$ cat src/rtl/conv_encoder.sv
// Rate-1/2 convolutional encoder with programmable generators.
// Newest bit enters sr at the MSB; each output bit is the parity of mask & sr.
module conv_encoder #(
    parameter int N = 4
) (
    input  logic         clk,
    input  logic         reset,
    input  logic         data_in,
    input  logic [1:0]   load_mask,
    input  logic [N-1:0] mask,
    output logic [1:0]   data_out
);

    logic [N-1:0] sr;
    logic [N-1:0] m0;
    logic [N-1:0] m1;

    // History shift: clear on reset, else shift data_in in at the MSB
    always_ff @(posedge clk) begin
        if (!reset) begin
            sr <= '0;
        end else begin
            sr <= {data_in, sr[N-1:1]};
        end
    end

    // Generator masks: load on strobe, untouched by reset
    always_ff @(posedge clk) begin
        if (load_mask[0]) begin
            m0 <= mask;
        end
        if (load_mask[1]) begin
            m1 <= mask;
        end
    end

    // Parity of the tapped history bits, no output register
    always_comb begin
        data_out    = 2'b00;
        data_out[0] = ^(m0 & sr);
        data_out[1] = ^(m1 & sr);
    end

endmodule

$ cat config.mk
export PLATFORM = asap7
export DESIGN_NAME = conv_encoder
export DESIGN_NICKNAME = d
export VERILOG_FILES = /design/src/rtl/conv_encoder.sv
export SDC_FILE = /design/constraint.sdc
export NUM_CORES = 1
export LEC_CHECK = 0
export BUFFER_PORTS_ARGS = -buffer_cell BUFx2_ASAP7_75t_R
export CORE_MARGIN = 1.2
export CORE_UTILIZATION = 42
export CORNER = TC
export CTS_BUF_LIST = BUFx8_ASAP7_75t_R
export DETAILED_ROUTE_END_ITERATION = 10
export PLACE_DENSITY_LB_ADDON = 0.05
export SYNTH_ARGS = -nofsm -noshare
export SYNTH_HDL_FRONTEND = slang
export SYNTH_SLANG_ARGS = --single-unit
$ cat constraint.sdc
# times in ps, capacitances in fF
create_clock -name clk -period 140 [get_ports clk]
set_input_delay 28 -clock clk [delete_from_list [all_inputs] [get_ports clk]]
set_output_delay 28 -clock clk [all_outputs]
set_load 10 [all_outputs]
==> flow_summary_export.csv, run 1 <==
group,metric,value,unit
global_route,grtUsageTotal,0.0348,
global_route,overflow,0,
worst_setup_path,max_stage_delay,59,ps
sta,finalHoldViolations,0,
place,dp.cells,95,
drt,drt_iter0_markers,0,
final_layout,area.sequential,3.50,µm²
power_and_ir_drop,p_leak,8.86,nW
sta,slew_headroom,0.871,
logic_synthesis,ys_top_cells_by_area,"DFFHQNx1 (48%), NOR2x1 (17%), XNOR2x1 (14%)",
drt,drt_first_pass_iters,1,
sta,fin_ws,-92.2,ps
final_layout,final_core_util,0.653,
final_layout,final_common_cell,"NOR2x1",
final_layout,final_cell_mix,"NOR2x1 (14), DFFHQNx1 (12), BUFx3 (9), AO21x1 (8), BUFx2 (8)",
power_and_ir_drop,powerDensity,26000,nW/µm²
worst_setup_path,crit_path_frequent_cell,"XNOR2x1",
logic_synthesis,syn_inst,51,
clocking,clock-sinks,12,
final_layout,fin_cells,99,
clocking,cts_buffers,3,
place,numPortBuffers,10,
sta,min_period,232,ps
logic_synthesis,ys_seq_elements,12,
logic_synthesis,syn_avg_cell_area,0.143,µm²
final_layout,diodes,0,
floorplan,core-area,15.5,µm²
sta,fmax,4.31,GHz
clocking,cts_htree_levels,1,
worst_setup_path,cp-start-kind,"register",
floorplan,ios,11,
worst_setup_path,crit_fanout,3,
clocking,cts_tree,"done",
floorplan,start_util,0.471,
clocking,clock_tree.buffer_depth,2,
worst_setup_path,endpoint_kind,"output port",
sta,max_slew.worst_pin.slew,41.3,ps
clocking,clk_latency,42,ps
clocking,cts-root-buf,"BUFx8",
logic_synthesis,yosysWarningCount,1,
flow_run,maxCapViolCount,0,
drt,wl_m3,36,µm
logic_synthesis,yosys.area.top_type_share,0.479,
final_layout,design_area,10.1,µm²
floorplan,placementRows,14,
sta,drv_slew,0,
clocking,clkTransAtPathRegs,11,ps
drt,vias,436,
worst_setup_path,worstPathArrival,204,ps
worst_hold_path,hold_class,"in2reg",
drt,wl,99,µm
floorplan,die_w,6.57,µm
global_route,grt_pass1_wl,182,µm
power_and_ir_drop,ir_drop,6.58,mV
clocking,cts_hold_buf,0,
worst_setup_path,cp.required,112,ps
sta,whs,5.47,ps
final_layout,syn_to_final_growth,38.7,%
drt,vias_per_cell,4.40,
worst_setup_path,critPathTopFamily,"flip-flops",
logic_synthesis,synth.distinct_cells,8,
final_layout,fillers,92,
sta,rsz0062_at_grt,"yes",
worst_setup_path,critPathSlowestCell,"DFFHQNx1",
global_route,grt_start_max_net_pins,9,
sta,period_share,1.66,
worst_setup_path,crit_chain,"OR2x2, XNOR2x1, XNOR2x1, BUFx6f",
global_route,grt_pass1_vias,458,
sta,setup_viol,2,
drt,m4_length,11,µm
worst_setup_path,path_buf_inv,1,
drt,post_drt_wl_per_cell,1.00,µm
drt,drc_errors,0,
power_and_ir_drop,p_total,0.264,mW
logic_synthesis,synth_nets,60,
logic_synthesis,synth_area,7.31,µm²
worst_setup_path,worstSetupPathType,"reg2out",
place,globalplace.congestion,0.487,
sta,final.setup.tns,-181,ps
place,dpl-instance-area,9.37,µm²
floorplan,die_area,43.2,µm²
final_layout,final_layout_size_suffix_gt1_frac,0.394,
floorplan,fp.dieH,6.57,µm
place,pre_cts_slack,-58.1,ps
final_layout,multi_input_area,3.50,µm²
final_layout,fin_nets,82,
run_status,status,"finished, violations left",
sta,skew,0.599,ps
run_status,violations,"negative setup slack",
drt,m2Wirelength,47,µm
logic_synthesis,synth_top_area_cell,"DFFHQNx1",
logic_synthesis,yosysSeqAreaShare,0.479,
drt,drtAntennaViolNets,0,
## power breakdown
group          total, mW  switching (mW)  internal (mW)
registers          0.115         0.00546          0.110
logic             0.0440          0.0198         0.0243
clock network      0.105          0.0322         0.0725
total              0.264          0.0575          0.206
## cells by family (layout without fill, tap and decap cells)
group,count (synthesis),after routing,synth area share
buffers and inverters,5,25,0.0419
and+or+nand+nor,20,20,0.240
xor gates and xnor gates,6,6,0.144
AOI/OAI and AO/OA,8,8,0.0958
DFF,12,12,0.479
## worst paths after layout
check                from           to  slack, ps  cells after the start
hold reg to reg     sr[1]        sr[0]         71                      2
hold / removal    data_in        sr[3]          5                      2
setup reg to reg    sr[2]        sr[1]         17                      3
setup / recovery    sr[1]  data_out[1]        -92                      4
## area by class of cell
type	instances	area share
clock buffers	3	0.0518
repair buffers	19	0.164
well taps	28	0.0806
multi-input cells	34	0.345
flip-flops and latches	12	0.345
inverters	3	0.0129
## state kept, by name, summed over array words and instances, names as in the netlist
signal and count:
m0 4, sr 4, m1 4
## cells in the mapped netlist
| cell | number |
|---|---|
| AND2x2 | 4 |
| AO21x1 | 8 |
| BUFx3 | 2 |
| DFFHQNx1 | 12 |
| INVx1 | 3 |
| NOR2x1 | 14 |
| OR2x2 | 2 |
| XNOR2x1 | 6 |
## routing by layer
layer	vias to the layer above	GRT usage	part of all wire
M7	-	0	0
M6	0	0	0
M5	0	0.0223	0.051
M4	7	0.0237	0.11
M3	20	0.0517	0.36
M2	220	0.0769	0.47
M1	189	-	-
## repair_timing
| item | CTS | global route |
|---|---|---|
| setup buffers | 1 | 0 |
| pin swaps | 4 | 0 |
| resized for setup | 6 | 0 |
| endpoints found under the setup margin | 2 | 2 |
Note: power is estimated with default switching activity, not from simulation.
==> inputs of run 2 (changes only) <==
Settings changed: PLACE_DENSITY set to 0.67, PLACE_DENSITY_LB_ADDON 0.05 to unset.
==> run 2 against run 1 <==
  * The run still ends with negative setup slack unresolved
  * Die area is the same
  * Sequential share of layout area down 0.30 points
  * Sequential cell count unchanged
  * Final cell count is the same
  * Hold slack worse by 0.97 ps
  * Routed wire length grew 3.0%
  * Clock skew is 0.098 ps higher
  * Global-route usage rose by 0.16 points
  * Total power rose by 10%
  * Count of clock-buffer cells in the layout rose by 1
  * Clock power rose by 26%
==> flow_summary_export.csv, run 2 (synthesis gave the netlist of run 1 again) <==
group,metric,value,unit
worst_setup_path,max_stage_delay,58,ps
drt,drt_iter0_markers,3,
worst_setup_path,endpoint_kind,"output port",
floorplan,placementRows,14,
worst_setup_path,crit_chain,"OR2x2, XNOR2x1, XNOR2x1, BUFx6f",
floorplan,die_w,6.57,µm
sta,slew_headroom,0.883,
flow_run,maxCapViolCount,0,
final_layout,syn_to_final_growth,39.9,%
floorplan,core-area,15.5,µm²
clocking,cts_htree_levels,1,
final_layout,fillers,90,
drt,wl,102,µm
clocking,clk_latency,43,ps
sta,fmax,4.32,GHz
clocking,cts_tree,"done",
run_status,violations,"negative setup slack",
sta,period_share,1.65,
worst_setup_path,worstSetupPathType,"reg2out",
place,globalplace.congestion,0.468,
floorplan,fp.dieH,6.57,µm
drt,drt_first_pass_iters,2,
worst_hold_path,whs_path_depth,2,
drt,vias_per_cell,4.35,
sta,finalHoldViolations,0,
clocking,post-cts-setup-buffers,0,
sta,rsz0062_at_grt,"yes",
drt,vias,431,
final_layout,area.sequential,3.50,µm²
worst_hold_path,hold_start,"data_in",
clocking,clock-sinks,12,
worst_setup_path,worstRegToRegCells,3,
final_layout,final_layout_size_suffix_gt1_frac,0.394,
final_layout,final_common_cell,"NOR2x1",
worst_setup_path,crit_fanout,3,
sta,drv_slew,0,
final_layout,fin_nets,81,
sta,setup_viol,2,
worst_setup_path,cp-start-kind,"register",
power_and_ir_drop,powerDensity,28500,nW/µm²
worst_setup_path,r2r-start,"m0[3]",
sta,min_period,232,ps
sta,max_slew.worst_pin.slew,37.6,ps
sta,skew,0.698,ps
sta,fin_ws,-91.6,ps
global_route,overflow,0,
drt,post_drt_wl_per_cell,1.03,µm
final_layout,fin_cells,99,
global_route,grt_pass1_wl,182,µm
global_route,grt_pass1_vias,487,
final_layout,reg_top3,"m0 x4, m1 x4, sr x4",
drt,drtAntennaViolNets,0,
clocking,cts_buffers,3,
worst_setup_path,worstPathArrival,204,ps
worst_setup_path,r2r-end,"m0[3]",
global_route,grt_start_max_net_pins,9,
floorplan,ios,11,
final_layout,diodes,0,
worst_setup_path,crit_path_frequent_cell,"XNOR2x1",
run_status,status,"finished, violations left",
worst_hold_path,whs_endpoint,"sr[3]",
power_and_ir_drop,p_leak,8.94,nW
final_layout,multi_input_area,3.50,µm²
clocking,cts_hold_buf,0,
worst_setup_path,cp.required,112,ps
floorplan,die_area,43.2,µm²
final_layout,final_cell_mix,"NOR2x1 (14), DFFHQNx1 (12), AO21x1 (8), BUFx2 (8), BUFx3 (8)",
worst_setup_path,r2r_slack,21,ps
clocking,clkTransAtPathRegs,12,ps
worst_hold_path,hold_class,"in2reg",
drt,drc_errors,0,
power_and_ir_drop,ir_drop,7.69,mV
clocking,cts-root-buf,"BUFx8",
place,pre_cts_slack,-57.6,ps
place,numPortBuffers,10,
worst_setup_path,critPathSlowestCell,"DFFHQNx1",
place,dp.cells,95,
floorplan,start_util,0.471,
global_route,grtUsageTotal,0.0364,
final_layout,final_core_util,0.659,
clocking,clock_tree.buffer_depth,2,
[run 2: final cells by class]
class / count / share of cell area
clock buffer: 4 / 0.0685
inverter: 3 / 0.0128
multi-input combinational: 34 / 0.342
sequential: 12 / 0.342
tap: 28 / 0.0799
timing repair buffer: 18 / 0.154
[run 2: per-layer routing]
layer  routed length (µm)  part of all wire  GRT usage  vias to the layer above
M1                      -                 -          -                      186
M2                     39              0.38     0.0641                      218
M3                     42              0.41     0.0584                       18
M4                     10             0.098     0.0257                        9
M5                      9             0.088     0.0355                        0
M6                      0                 0          0                        0
M7                      0                 0          0                        -
[run 2: where the power goes]
group	switching, mW	internal, mW	total, mW	leakage, nW
Sequential	0.00567	0.110	0.115	2.73
Clock	0.0361	0.0962	0.132	0.955
Combinational	0.0196	0.0239	0.0435	5.25
Total	0.0614	0.230	0.291	8.94
[run 2: what timing repair did]
item | CTS | global route
setup endpoints to repair | 2 | 2
gates resized for setup | 6 | 0
pin swaps | 4 | 1
[run 2: worst max-delay path by stage]
stage	startpoint	endpoint	cells after the start
6_report	sr[1]	data_out[1]	4
5_1_grt	sr[1]	data_out[1]	4
4_1_cts	sr[1]	data_out[1]	4
3_5_place_dp	sr[1]	data_out[1]	4
3_3_place_gp	sr[1]	data_out[1]	4
2_1_floorplan	sr[1]	data_out[1]	3
[run 2: worst max-delay path: cells and delay by family, from the launching register on]
kind / cells / cell delay (ps)
xor+xnor: 2 / 47
buf+inv: 1 / 24
flops: 1 / 58
simple gates: 1 / 31
[run 2: stage by stage]
step	instance area, µm²	power [mW]	hold WS (ps)	setup TNS [ps]
2_1_floorplan	7.30	0.143	34.0	-82.1
4_1_cts	10.2	0.292	4.35	-184
5_1_grt	10.2	0.298	4.39	-194
6_report	10.2	0.291	4.50	-182
3_3_place_gp	9.37	0.158	50.6	-112
3_5_place_dp	9.37	0.159	50.8	-114
==> inputs of run 3 (changes only) <==
Settings changed: CTS_CLUSTER_SIZE set to 16, PLACE_DENSITY 0.67 to unset.
Clock period 140 ps to 240 ps, I/O delays scaled along.
==> run 3 against run 2 <==
  * The flow still finishes with violations (negative setup slack)
  * Non-clock buffer count is 7 lower
  * Highest routed layer unchanged
  * Largest cell class unchanged
  * Worst setup slack better by 81 ps
  * Combinational power is 54% lower
  * Register-to-register slack better by 100 ps
  * Clock skew is 0.39 ps lower
  * Core utilization is 5.1 points lower
  * Routed wire length is 6.9% lower
  * Die area stayed put
==> flow_summary_export.csv, run 3 (synthesis gave the netlist of run 1 again) <==
group,metric,value,unit
clocking,clock_tree.buffer_depth,2,
worst_setup_path,worstSetupPathType,"reg2out",
drt,post_drt_wl_per_cell,1.04,µm
power_and_ir_drop,powerDensity,15800,nW/µm²
drt,drt_iter0_markers,15,
global_route,grtUsageTotal,0.0331,
sta,max_slew.worst_pin.slew,38.4,ps
worst_setup_path,crit_fanout,3,
place,pre_cts_slack,21.7,ps
final_layout,final_cell_mix,"NOR2x1 (14), DFFHQNx1 (12), AO21x1 (8), BUFx2 (8), XNOR2x1 (6)",
worst_setup_path,r2r-start,"sr[1]",
sta,fin_ws,-10.8,ps
run_status,status,"finished, violations left",
floorplan,die_area,43.2,µm²
floorplan,placementRows,14,
worst_setup_path,r2r-end,"sr[0]",
worst_setup_path,crit_chain,"OR2x2, XNOR2x1, XNOR2x1, BUFx6f",
place,dp_hpwl,74.4,µm
sta,skew,0.311,ps
final_layout,area.sequential,3.50,µm²
power_and_ir_drop,power.switching,0.0327,mW
sta,period_share,1.04,
drt,vias,393,
clocking,clock-sinks,12,
global_route,grt_start_max_net_pins,9,
final_layout,final_layout_size_suffix_gt1_frac,0.317,
final_layout,reg_top3,"m0 x4, m1 x4, sr x4",
drt,vias_per_cell,4.32,
worst_setup_path,critPathSlowestCell,"DFFHQNx1",
flow_run,maxCapViolCount,0,
clocking,cts-root-buf,"BUFx8",
worst_hold_path,whs_endpoint,"sr[3]",
worst_setup_path,r2r_slack,122,ps
final_layout,final_common_cell,"NOR2x1",
floorplan,fp.dieH,6.57,µm
sta,setup_viol,2,
power_and_ir_drop,power_frac_clock,0.412,
worst_setup_path,cp.required,192,ps
global_route,overflow,0,
sta,min_period,251,ps
worst_setup_path,max_stage_delay,59,ps
worst_setup_path,worstRegToRegCells,3,
final_layout,multi_input_area,3.50,µm²
drt,drc_errors,0,
final_layout,final_core_util,0.608,
place,numPortBuffers,10,
power_and_ir_drop,power_frac_seq,0.455,
worst_setup_path,cp-start-kind,"register",
clocking,clk_latency,42,ps
worst_hold_path,hold_class,"in2reg",
floorplan,core-area,15.5,µm²
place,globalplace.congestion,0.486,
worst_hold_path,hold_start,"data_in",
floorplan,start_util,0.471,
power_and_ir_drop,p_int,0.116,mW
worst_setup_path,crit_path_frequent_cell,"XNOR2x1",
run_status,violations,"negative setup slack",
clocking,cts_htree_levels,1,
drt,wl,95,µm
sta,slew_headroom,0.880,
worst_setup_path,endpoint_kind,"output port",
drt,drtAntennaViolNets,0,
worst_setup_path,worstPathArrival,203,ps
global_route,grt_pass1_vias,459,
power_and_ir_drop,switching_share,0.219,
sta,rsz0062_at_grt,"yes",
sta,drv_slew,0,
clocking,cts_tree,"done",
drt,drt_first_pass_iters,2,
floorplan,ios,11,
final_layout,design_area,9.43,µm²
clocking,cts_buffers,3,
sta,finalHoldViolations,0,
worst_hold_path,whs_path_depth,2,
final_layout,syn_to_final_growth,29.1,%
final_layout,diodes,0,
power_and_ir_drop,ir_drop,4.06,mV
sta,fmax,3.99,GHz
place,dpl-instance-area,8.68,µm²
worst_setup_path,critPathTopFamily,"flip-flops",
sta,final.setup.tns,-19.6,ps
floorplan,die_w,6.57,µm
worst_setup_path,path_buf_inv,1,
power_and_ir_drop,p_leak,8.03,nW
clocking,clkTransAtPathRegs,11,ps
final_layout,fin_nets,74,
final_layout,fillers,84,
power_and_ir_drop,comb_power_share,0.133,
global_route,grt_pass1_wl,172,µm
## run 3: worst max-delay path by stage
stage	startpoint	cells past startpoint	to
3_3_place_gp	sr[1]	4	data_out[1]
5_1_grt	sr[1]	4	data_out[1]
3_5_place_dp	sr[1]	4	data_out[1]
4_1_cts	sr[1]	4	data_out[1]
6_report	sr[1]	4	data_out[1]
2_1_floorplan	sr[1]	3	data_out[1]
## run 3: power by group through the flow
stage / logic [mW] / clock network [mW] / registers (mW)
global placement: 0.0180 / 0 / 0.0692
detailed placement: 0.0181 / 0 / 0.0691
floorplan: 0.0145 / 0 / 0.0687
finish: 0.0198 / 0.0613 / 0.0677
CTS: 0.0198 / 0.0617 / 0.0678
global route: 0.0210 / 0.0638 / 0.0681
## run 3: cell type report
class	instances	share of cell area
well taps	28	0.0866
repair buffers	11	0.102
inverters	3	0.0139
clock buffers	3	0.0556
flip-flops and latches	12	0.371
multi-input cells	34	0.371
## run 3: stage by stage
stage	power, mW	cells	hold slack (ps)
after floorplan	0.0832	51	54.0
after detailed placement	0.0872	87	71.0
after global routing	0.153	91	25.7
after global placement	0.0872	87	70.7
final	0.149	91	25.8
after CTS	0.149	90	25.6
## run 3: timing repair
action | 4_1_cts | 5_1_grt
gates resized for setup | 6 | 0
pin swaps | 4 | 3
hold buffers | 0 | 0
setup endpoints to repair | 2 | 2
setup buffers | 0 | 1
## run 3: per-layer routing
| layer | vias to the layer above | GRT usage | wire length [µm] |
|---|---|---|---|
| M1 | 171 | - | - |
| M2 | 194 | 0.0684 | 43 |
| M3 | 20 | 0.0517 | 33 |
| M4 | 8 | 0.0227 | 11 |
| M5 | 0 | 0.0234 | 7 |
| M6 | 0 | 0 | 0 |
| M7 | - | 0 | 0 |
## run 3: worst register-to-register path: cells and delay by family (launching register included)
kind,cells,stage delay [ps]
simple gates,1,18
flops,1,58
buf+inv,2,32
